===== src/rtl/core_terminal_pkg.sv =====
// core_terminal_pkg: shared types and constants for the core-side HPS instruction link.
//   DEFAULT_DATA_W     default instruction/response width
//   DEFAULT_EMPTY_WORD word returned when the HPS reads an empty result FIFO
//   rd_state_e         HPS read-path FSM states
//   STATS_W, sat_inc   width and saturating increment for the optional statistics counters
package core_terminal_pkg;

    localparam int unsigned DEFAULT_DATA_W = 64;
    localparam logic [63:0] DEFAULT_EMPTY_WORD = 64'h0;
    localparam int unsigned STATS_W = 16;

    typedef enum logic [0:0] {
        R_IDLE,
        R_RESP
    } rd_state_e;

    function automatic logic [STATS_W-1:0] sat_inc(input logic [STATS_W-1:0] v);
        return (v == '1) ? v : v + STATS_W'(1);
    endfunction

endpackage


===== src/rtl/core_terminal_if.sv =====
// core_terminal_if: HPS-side and core-side signals of core_terminal.
//   HPS push : wr, wr_instruction, wr_busy
//   HPS pop  : rd, rd_valid, rd_instruction
//   Command  : cmd_valid, cmd_data, cmd_ready   (terminal -> core)
//   Response : rsp_valid, rsp_data, rsp_ready   (core -> terminal)
// Modport slave is the terminal's view; master is the view of the HPS terminal plus core.
interface core_terminal_if #(
    parameter int unsigned DATA_W = 64
);
    logic              wr;
    logic [DATA_W-1:0] wr_instruction;
    logic              wr_busy;
    logic              rd;
    logic              rd_valid;
    logic [DATA_W-1:0] rd_instruction;
    logic              cmd_valid;
    logic [DATA_W-1:0] cmd_data;
    logic              cmd_ready;
    logic              rsp_valid;
    logic [DATA_W-1:0] rsp_data;
    logic              rsp_ready;

    modport slave (
        input  wr, wr_instruction, rd, cmd_ready, rsp_valid, rsp_data,
        output wr_busy, rd_valid, rd_instruction, cmd_valid, cmd_data, rsp_ready
    );

    modport master (
        output wr, wr_instruction, rd, cmd_ready, rsp_valid, rsp_data,
        input  wr_busy, rd_valid, rd_instruction, cmd_valid, cmd_data, rsp_ready
    );
endinterface


===== src/rtl/term_sync_fifo.sv =====
// term_sync_fifo: single-clock circular FIFO with registered flags and registered head word.
//   clk_i, rst_ni       clock, synchronous active-low reset
//   push_i, wdata_i     write strobe/data; ignored while full_o is high
//   pop_i               read strobe; ignored while empty_o is high
//   rdata_o             registered head word (valid while empty_o is low)
//   full_o, empty_o     registered flags, derived from the next-state count
module term_sync_fifo #(
    parameter int unsigned DEPTH = 16,
    parameter int unsigned WIDTH = 64
) (
    input  logic             clk_i,
    input  logic             rst_ni,
    input  logic             push_i,
    input  logic [WIDTH-1:0] wdata_i,
    input  logic             pop_i,
    output logic [WIDTH-1:0] rdata_o,
    output logic             full_o,
    output logic             empty_o
);
    localparam int unsigned ADDR_W = $clog2(DEPTH);
    localparam int unsigned CNT_W  = ADDR_W + 1;

    logic [WIDTH-1:0]  mem_q [DEPTH];
    logic [ADDR_W-1:0] wr_ptr_q, wr_ptr_d;
    logic [ADDR_W-1:0] rd_ptr_q, rd_ptr_d;
    logic [CNT_W-1:0]  count_q, count_d;
    logic [WIDTH-1:0]  head_q, head_d;
    logic              full_q, full_d;
    logic              empty_q, empty_d;
    logic              push_ok, pop_ok;

    assign push_ok = push_i & ~full_q;
    assign pop_ok  = pop_i & ~empty_q;

    always_comb begin
        wr_ptr_d = push_ok ? wr_ptr_q + ADDR_W'(1) : wr_ptr_q;
        rd_ptr_d = pop_ok ? rd_ptr_q + ADDR_W'(1) : rd_ptr_q;
        count_d  = count_q;
        if (push_ok && !pop_ok) begin
            count_d = count_q + CNT_W'(1);
        end else if (!push_ok && pop_ok) begin
            count_d = count_q - CNT_W'(1);
        end
        full_d  = (count_d == CNT_W'(DEPTH));
        empty_d = (count_d == '0);
        // The new head slot is only the one being written when the FIFO drains to empty
        // in this cycle; forward the write data since the RAM is not updated yet.
        if (push_ok && (rd_ptr_d == wr_ptr_q)) begin
            head_d = wdata_i;
        end else begin
            head_d = mem_q[rd_ptr_d];
        end
    end

    always_ff @(posedge clk_i) begin
        if (push_ok) begin
            mem_q[wr_ptr_q] <= wdata_i;
        end
    end

    always_ff @(posedge clk_i) begin
        if (!rst_ni) begin
            wr_ptr_q <= '0;
            rd_ptr_q <= '0;
            count_q  <= '0;
            head_q   <= '0;
            full_q   <= 1'b0;
            empty_q  <= 1'b1;
        end else begin
            wr_ptr_q <= wr_ptr_d;
            rd_ptr_q <= rd_ptr_d;
            count_q  <= count_d;
            head_q   <= head_d;
            full_q   <= full_d;
            empty_q  <= empty_d;
        end
    end

    assign rdata_o = head_q;
    assign full_o  = full_q;
    assign empty_o = empty_q;
endmodule


===== src/rtl/core_terminal.sv =====
// core_terminal: core-side end of the HPS instruction link.
//   s_clk, s_reset_n   clock, synchronous active-low reset
//   bus (slave)        HPS push/pop and core command/response handshakes (see core_terminal_if)
// Commands pushed by the HPS are buffered and offered to the core over cmd_valid/cmd_ready;
// core responses are buffered and returned to the HPS one word per rd request.
// Optional macro CORE_TERMINAL_STATS_EN adds saturating counters cnt_cmd_accepted,
// cnt_cmd_dropped and cnt_rd_empty.
module core_terminal
    import core_terminal_pkg::*;
#(
    parameter int unsigned      CMD_DEPTH  = 16,
    parameter int unsigned      RSP_DEPTH  = 16,
    parameter int unsigned      DATA_W     = DEFAULT_DATA_W,
    parameter logic [DATA_W-1:0] EMPTY_WORD = DATA_W'(DEFAULT_EMPTY_WORD)
) (
    input  logic               s_clk,
    input  logic               s_reset_n,
`ifdef CORE_TERMINAL_STATS_EN
    output logic [STATS_W-1:0] cnt_cmd_accepted,
    output logic [STATS_W-1:0] cnt_cmd_dropped,
    output logic [STATS_W-1:0] cnt_rd_empty,
`endif
    core_terminal_if.slave     bus
);
    logic              cmd_full, cmd_empty;
    logic [DATA_W-1:0] cmd_head;
    logic              rsp_full, rsp_empty, rsp_pop;
    logic [DATA_W-1:0] rsp_head;
    rd_state_e         state_q, state_d;
    logic [DATA_W-1:0] rd_data_q, rd_data_d;

    term_sync_fifo #(
        .DEPTH (CMD_DEPTH),
        .WIDTH (DATA_W)
    ) u_cmd_fifo (
        .clk_i   (s_clk),
        .rst_ni  (s_reset_n),
        .push_i  (bus.wr),
        .wdata_i (bus.wr_instruction),
        .pop_i   (bus.cmd_ready),
        .rdata_o (cmd_head),
        .full_o  (cmd_full),
        .empty_o (cmd_empty)
    );

    term_sync_fifo #(
        .DEPTH (RSP_DEPTH),
        .WIDTH (DATA_W)
    ) u_rsp_fifo (
        .clk_i   (s_clk),
        .rst_ni  (s_reset_n),
        .push_i  (bus.rsp_valid),
        .wdata_i (bus.rsp_data),
        .pop_i   (rsp_pop),
        .rdata_o (rsp_head),
        .full_o  (rsp_full),
        .empty_o (rsp_empty)
    );

    assign bus.wr_busy   = cmd_full;
    assign bus.cmd_valid = ~cmd_empty;
    assign bus.cmd_data  = cmd_head;
    assign bus.rsp_ready = ~rsp_full;

    // HPS read path: the word is latched on the request and presented one cycle later.
    always_comb begin
        state_d   = state_q;
        rd_data_d = rd_data_q;
        rsp_pop   = 1'b0;
        unique case (state_q)
            R_IDLE: begin
                if (bus.rd) begin
                    state_d = R_RESP;
                    if (!rsp_empty) begin
                        rsp_pop   = 1'b1;
                        rd_data_d = rsp_head;
                    end else begin
                        rd_data_d = EMPTY_WORD;
                    end
                end
            end
            R_RESP: state_d = R_IDLE;
            default: state_d = R_IDLE;
        endcase
    end

    always_ff @(posedge s_clk) begin
        if (!s_reset_n) begin
            state_q   <= R_IDLE;
            rd_data_q <= '0;
        end else begin
            state_q   <= state_d;
            rd_data_q <= rd_data_d;
        end
    end

    assign bus.rd_valid       = (state_q == R_RESP);
    assign bus.rd_instruction = rd_data_q;

`ifdef CORE_TERMINAL_STATS_EN
    logic [STATS_W-1:0] acc_q, drop_q, rd_empty_q;

    always_ff @(posedge s_clk) begin
        if (!s_reset_n) begin
            acc_q      <= '0;
            drop_q     <= '0;
            rd_empty_q <= '0;
        end else begin
            if (bus.wr && !cmd_full) acc_q <= sat_inc(acc_q);
            if (bus.wr && cmd_full) drop_q <= sat_inc(drop_q);
            if ((state_q == R_IDLE) && bus.rd && rsp_empty) rd_empty_q <= sat_inc(rd_empty_q);
        end
    end

    assign cnt_cmd_accepted = acc_q;
    assign cnt_cmd_dropped  = drop_q;
    assign cnt_rd_empty     = rd_empty_q;
`endif
endmodule


===== src/flat_wrapper.sv =====
// flat-port wrapper written by rule: the top's interface ports become plain ports
module core_terminal_flat import core_terminal_pkg::*;
#(
    parameter int unsigned      CMD_DEPTH  = 16,
    parameter int unsigned      RSP_DEPTH  = 16,
    parameter int unsigned      DATA_W     = DEFAULT_DATA_W,
    parameter logic [DATA_W-1:0] EMPTY_WORD = DATA_W'(DEFAULT_EMPTY_WORD)
)
  (s_clk, s_reset_n, bus_wr, bus_wr_instruction, bus_rd, bus_cmd_ready, bus_rsp_valid, bus_rsp_data, bus_wr_busy, bus_rd_valid, bus_rd_instruction, bus_cmd_valid, bus_cmd_data, bus_rsp_ready);
  core_terminal_if #(.DATA_W(DATA_W)) bus_i ();
  input  logic s_clk;
  input  logic s_reset_n;
  input wire logic [$bits(bus_i.wr)-1:0] bus_wr;
  input wire logic [$bits(bus_i.wr_instruction)-1:0] bus_wr_instruction;
  input wire logic [$bits(bus_i.rd)-1:0] bus_rd;
  input wire logic [$bits(bus_i.cmd_ready)-1:0] bus_cmd_ready;
  input wire logic [$bits(bus_i.rsp_valid)-1:0] bus_rsp_valid;
  input wire logic [$bits(bus_i.rsp_data)-1:0] bus_rsp_data;
  output wire logic [$bits(bus_i.wr_busy)-1:0] bus_wr_busy;
  output wire logic [$bits(bus_i.rd_valid)-1:0] bus_rd_valid;
  output wire logic [$bits(bus_i.rd_instruction)-1:0] bus_rd_instruction;
  output wire logic [$bits(bus_i.cmd_valid)-1:0] bus_cmd_valid;
  output wire logic [$bits(bus_i.cmd_data)-1:0] bus_cmd_data;
  output wire logic [$bits(bus_i.rsp_ready)-1:0] bus_rsp_ready;
  assign bus_i.wr = bus_wr;
  assign bus_i.wr_instruction = bus_wr_instruction;
  assign bus_i.rd = bus_rd;
  assign bus_i.cmd_ready = bus_cmd_ready;
  assign bus_i.rsp_valid = bus_rsp_valid;
  assign bus_i.rsp_data = bus_rsp_data;
  assign bus_wr_busy = bus_i.wr_busy;
  assign bus_rd_valid = bus_i.rd_valid;
  assign bus_rd_instruction = bus_i.rd_instruction;
  assign bus_cmd_valid = bus_i.cmd_valid;
  assign bus_cmd_data = bus_i.cmd_data;
  assign bus_rsp_ready = bus_i.rsp_ready;
  core_terminal #(.CMD_DEPTH(CMD_DEPTH), .RSP_DEPTH(RSP_DEPTH), .DATA_W(DATA_W), .EMPTY_WORD(EMPTY_WORD)) u_core (.s_clk(s_clk), .s_reset_n(s_reset_n), .bus(bus_i));
endmodule

===== config.mk =====
export PLATFORM = asap7
export DESIGN_NAME = core_terminal_flat
export DESIGN_NICKNAME = d
export VERILOG_FILES = /design/src/rtl/core_terminal_pkg.sv /design/src/rtl/core_terminal_if.sv /design/src/rtl/term_sync_fifo.sv /design/src/rtl/core_terminal.sv /design/src/flat_wrapper.sv
export SDC_FILE = /design/constraint.sdc
export NUM_CORES = 2
export LEC_CHECK = 0
export ABC_AREA = 0
export BUFFER_PORTS_ARGS = -buffer_cell BUFx4_ASAP7_75t_R
export CAP_MARGIN = 10
export CORE_AREA = 1 1 56.5 56.7
export CORNER = WC
export DETAILED_ROUTE_END_ITERATION = 10
export DIE_AREA = 0 0 57.5 57.7
export GPL_TIMING_DRIVEN = 0
export PLACE_DENSITY = 0.71
export SKIP_LAST_GASP = 1
export SYNTH_ARGS = -nofsm -noshare
export SYNTH_HDL_FRONTEND = slang
export SYNTH_HIERARCHICAL = 1
export SYNTH_MINIMUM_KEEP_SIZE = 0
export SYNTH_SLANG_ARGS = --single-unit

===== constraint.sdc =====
# times in ps, capacitances in fF
create_clock -name s_clk -period 680 [get_ports s_clk]
set_clock_uncertainty 5 [all_clocks]
set_input_delay 0 -clock s_clk [delete_from_list [all_inputs] [get_ports s_clk]]
set_output_delay 0 -clock s_clk [all_outputs]
set_load 2 [all_outputs]

==> out/results.ini <==
[pwr]
pwr-share-clk_pct = 32.0
vdd_drop_max_uv = 2780
switching_share_pct = 26.6
total_power_mw = 9.21
p_int_mw = 6.74
p_switching_mw = 2.45
power_frac_seq_pct = 44.1
power-per-cell-area_nw_per_um2 = 5350
p_comb_share_pct = 23.9
leakage_nw = 23000

[clock_network]
clock_latency_ps = 166
cts_sinks = 2271
htreeDepth = 4
clk_pin_slew_ps = 22
cts-root-buf = BUFx16f
cts_tree = done
cts_buffers = 134
cts_buffer_depth = 4

[placement]
dp_hpwl_mm = 31.1
gp_congestion = 0.618
port_buffers = 264
placed_cells = 13200
dpl_cell_area_um2 = 1580

[layout]
stdcell_area_um2 = 1720
synthToLayoutAreaGrowth_pct = 12.5
postLayoutCoreUtil_pct = 55.8
multi_input_area_um2 = 730
regArea_um2 = 662
fin_cells = 14300
drive_gt1_share_pct = 31.2
num_antenna_cells = 0
nFillCells = 15300
num-nets-final = 13700

[floorplanning]
rows = 206
die_area_um2 = 3320
io_pins = 266
initial_core_util_pct = 49.6
coreArea_um2 = 3080
dieWidth_um = 57.5
die_h_um = 57.7

[synth]
synthXorXnorAreaFrac_pct = 0.318
synthArstFlopShare_pct = 0
yosysTopAreaCellShare_pct = 43.3
synth_nets = 12400
ys_types = 31
synth_comb_area_leader = simple AND/OR/NAND/NOR gates
synth_compound_area_share_pct = 23.5
ys_ff_latch = 2271
yosys.area.top_type = DFFHQNx1
synth_top_flop_cell = DFFHQNx1
syn_inst = 12300
seq_area_frac_synth_pct = 43.3
syn_area_per_cell_um2 = 0.124
yosys.area_share.adder_pct = 0
synth_area_leaders = DFFHQNx1, AO21x1, NOR2x1
yosysWarnings = 35
yosys.area_share.simple_pct = 23.9
syn-cell-area_um2 = 1530

[routing]
wl_m4_mm = 4.39
via_count = 116000
dr.pass1.iters = 7
drt_iter0_markers = 2413
drt-total-wl_mm = 43.0
wl_m2_mm = 14.4
wl_m3_mm = 22.3
wire_per_inst_um = 3.01
vias_per_cell = 8.10
detail-route-antenna-nets = 0
drcViolationCount = 0

[setup_path]
required_ps = 818
reg2reg_depth = 12
critPathCaptureType = flip-flop
reg2reg_slack_ps = -49
cp.arrival_ps = 868
crit_end = u_core/u_rsp_fifo/rdata_o[41]
cp-start-kind = flip-flop
cp_max_fo = 20
worstReg2RegEnd = u_core/u_rsp_fifo/rdata_o[41]
r2r-start = u_core/bus.rd_valid
cp-startpoint = u_core/bus.rd_valid
path_class = reg2reg

[timing]
fmax_ghz = 1.37
finalWorstSetupSlack_ps = -49.4
final_max_slew_viol_count = 0
rsz0062_at_grt = yes
finalHoldViolations = 0
min_period_ps = 729
slew_headroom_pct = 5.19
finalSetupTns_ps = -1989
tightest_slew_ps = 303
post-route-period-util_pct = 107
setup_viol = 64

[run_status]
violations = negative setup slack
status = finished, violations left

[global_routing]
grt_pass1_vias = 104000
grt_max_degree = 26
grt_pass1_wl_mm = 61.6
grt_util_all_layers_pct = 14.9
grt.overflow.total = 0

[job]
drv_cap = 0

[hold_path]
hp-class = in2reg

==> critical path, stage by stage (launching register included) <==
cell	delay (ps)
DFFHQNx1	86
AND2x6	62
AND2x4	48
AND2x4	37
AND2x4	35
BUFx12f	27
XNOR2x1	45
BUFx10	57
BUFx12f	44
OA211x2	53
OA21x2	41
OR5x1	67
OA211x2	68
==> power by group through the flow <==
stage / Combinational (mW) / Clock, mW / Sequential [mW]
after floorplan: 1.69 / 0 / 4.13
after global placement: 2.08 / 0 / 4.15
after detailed placement: 2.10 / 0 / 4.16
after CTS: 2.17 / 2.94 / 4.06
after global routing: 2.28 / 3.04 / 4.08
final: 2.20 / 2.95 / 4.06
==> sequential cells by signal (all words and copies together), names as in the netlist, 4 cells and up <==
register	cells
u_core/u_cmd_fifo/count_q	5
u_core/bus.rd_instruction	64
u_core/u_cmd_fifo/rd_ptr_q	4
u_core/u_rsp_fifo/rd_ptr_q	4
u_core/u_rsp_fifo/rdata_o	64
u_core/u_rsp_fifo/wr_ptr_q	4
u_core/u_cmd_fifo/rdata_o	64
u_core/u_cmd_fifo/wr_ptr_q	4
u_core/u_rsp_fifo/mem_q	1024
u_core/u_cmd_fifo/mem_q	1024
u_core/u_rsp_fifo/count_q	5
==> repair_timing <==
action	in CTS	in global routing
endpoints found under the setup margin	137	116
hold buffers	855	0
setup buffers	17	20
gates cloned	14	5
pin swaps	105	54
endpoints found under the hold margin	2230	0
==> cell families (layout without fill, tap and decap cells) <==
kind of cell    Yosys count  in the layout
compound gates         3684           3685
xor+xnor                 30             30
simple gates           4105           4105
buf+inv                2216           3561
flops                  2271           2271
==> cells in the mapped netlist (138+ instances only) <==
cell type	number
OR5x1	138
AO21x1	2194
NAND2x1	770
DFFHQNx1	2271
BUFx3	181
AND2x2	287
OA211x2	878
AND3x1	493
NOR2x1	2130
OA21x2	450
INVx1	972
BUFx2	1041
==> metal layers <==
layer,GRT usage (%),vias to the layer above,part of all wire (%)
M1,-,43200,-
M2,31.5,63700,33
M3,33.4,7897,52
M4,2.94,894,10
M5,4.30,4,4.5
M6,0,0,0
M7,0,-,0
==> how the worst min path moves through the flow <==
stage | start | endpoint | slack, ps | cells past startpoint
detailed placement | bus_rd | u_core/bus.rd_valid | 41 | 2
global placement | bus_rd | u_core/bus.rd_valid | 41 | 2
global route | bus_wr_instruction[41] | u_core/u_cmd_fifo/mem_q[15][41] | 14 | 7
floorplan | bus_rd | u_core/bus.rd_valid | -1 | 1
CTS | bus_rsp_data[18] | u_core/u_rsp_fifo/mem_q[15][18] | 0.08 | 7
finish | bus_rsp_data[18] | u_core/u_rsp_fifo/mem_q[15][18] | 25 | 7
==> layout by cell type, fill, tap and decap left out, types with 4 or more instances in the layout <==
cell type,n
NAND2x1,770
BUFx24,129
AOI21x1,134
OR4x1,118
BUFx4f,59
AND4x1,14
DFFHQNx1,2271
OA211x2,878
NOR2x1,2128
BUFx12f,40
AND2x2,284
OR2x2,18
OA21x2,451
BUFx3,151
BUFx6f,53
INVx6,7
OR5x1,138
AND3x1,493
OAI21x1,14
INVx3,20
BUFx16f,17
AND2x4,5
BUFx10,25
BUFx4,265
AO21x1,2194
OR3x1,134
AO22x1,4
BUFx2,1815
XOR2x2,8
INVx1,971
XNOR2x1,4
XNOR2x2,18
==> metrics by stage <==
step	hold slack, ps	setup WS [ps]
floorplan	-1.09	-6.88
global placement	40.6	-270
detailed placement	40.8	-271
CTS	0.0788	-60.2
global route	13.9	-60.7
finish	24.9	-49.4
==> layout make-up <==
class | instances | area share [%]
inverter | 974 | 2.48
multi-input combinational | 7820 | 42.4
tap | 620 | 1.05
buffer | 1175 | 5.70
timing repair buffer | 1176 | 5.64
sequential | 2271 | 38.5
clock inverter | 32 | 0.216
clock buffer | 204 | 4.04
Power figures use the tool's default switching activity.
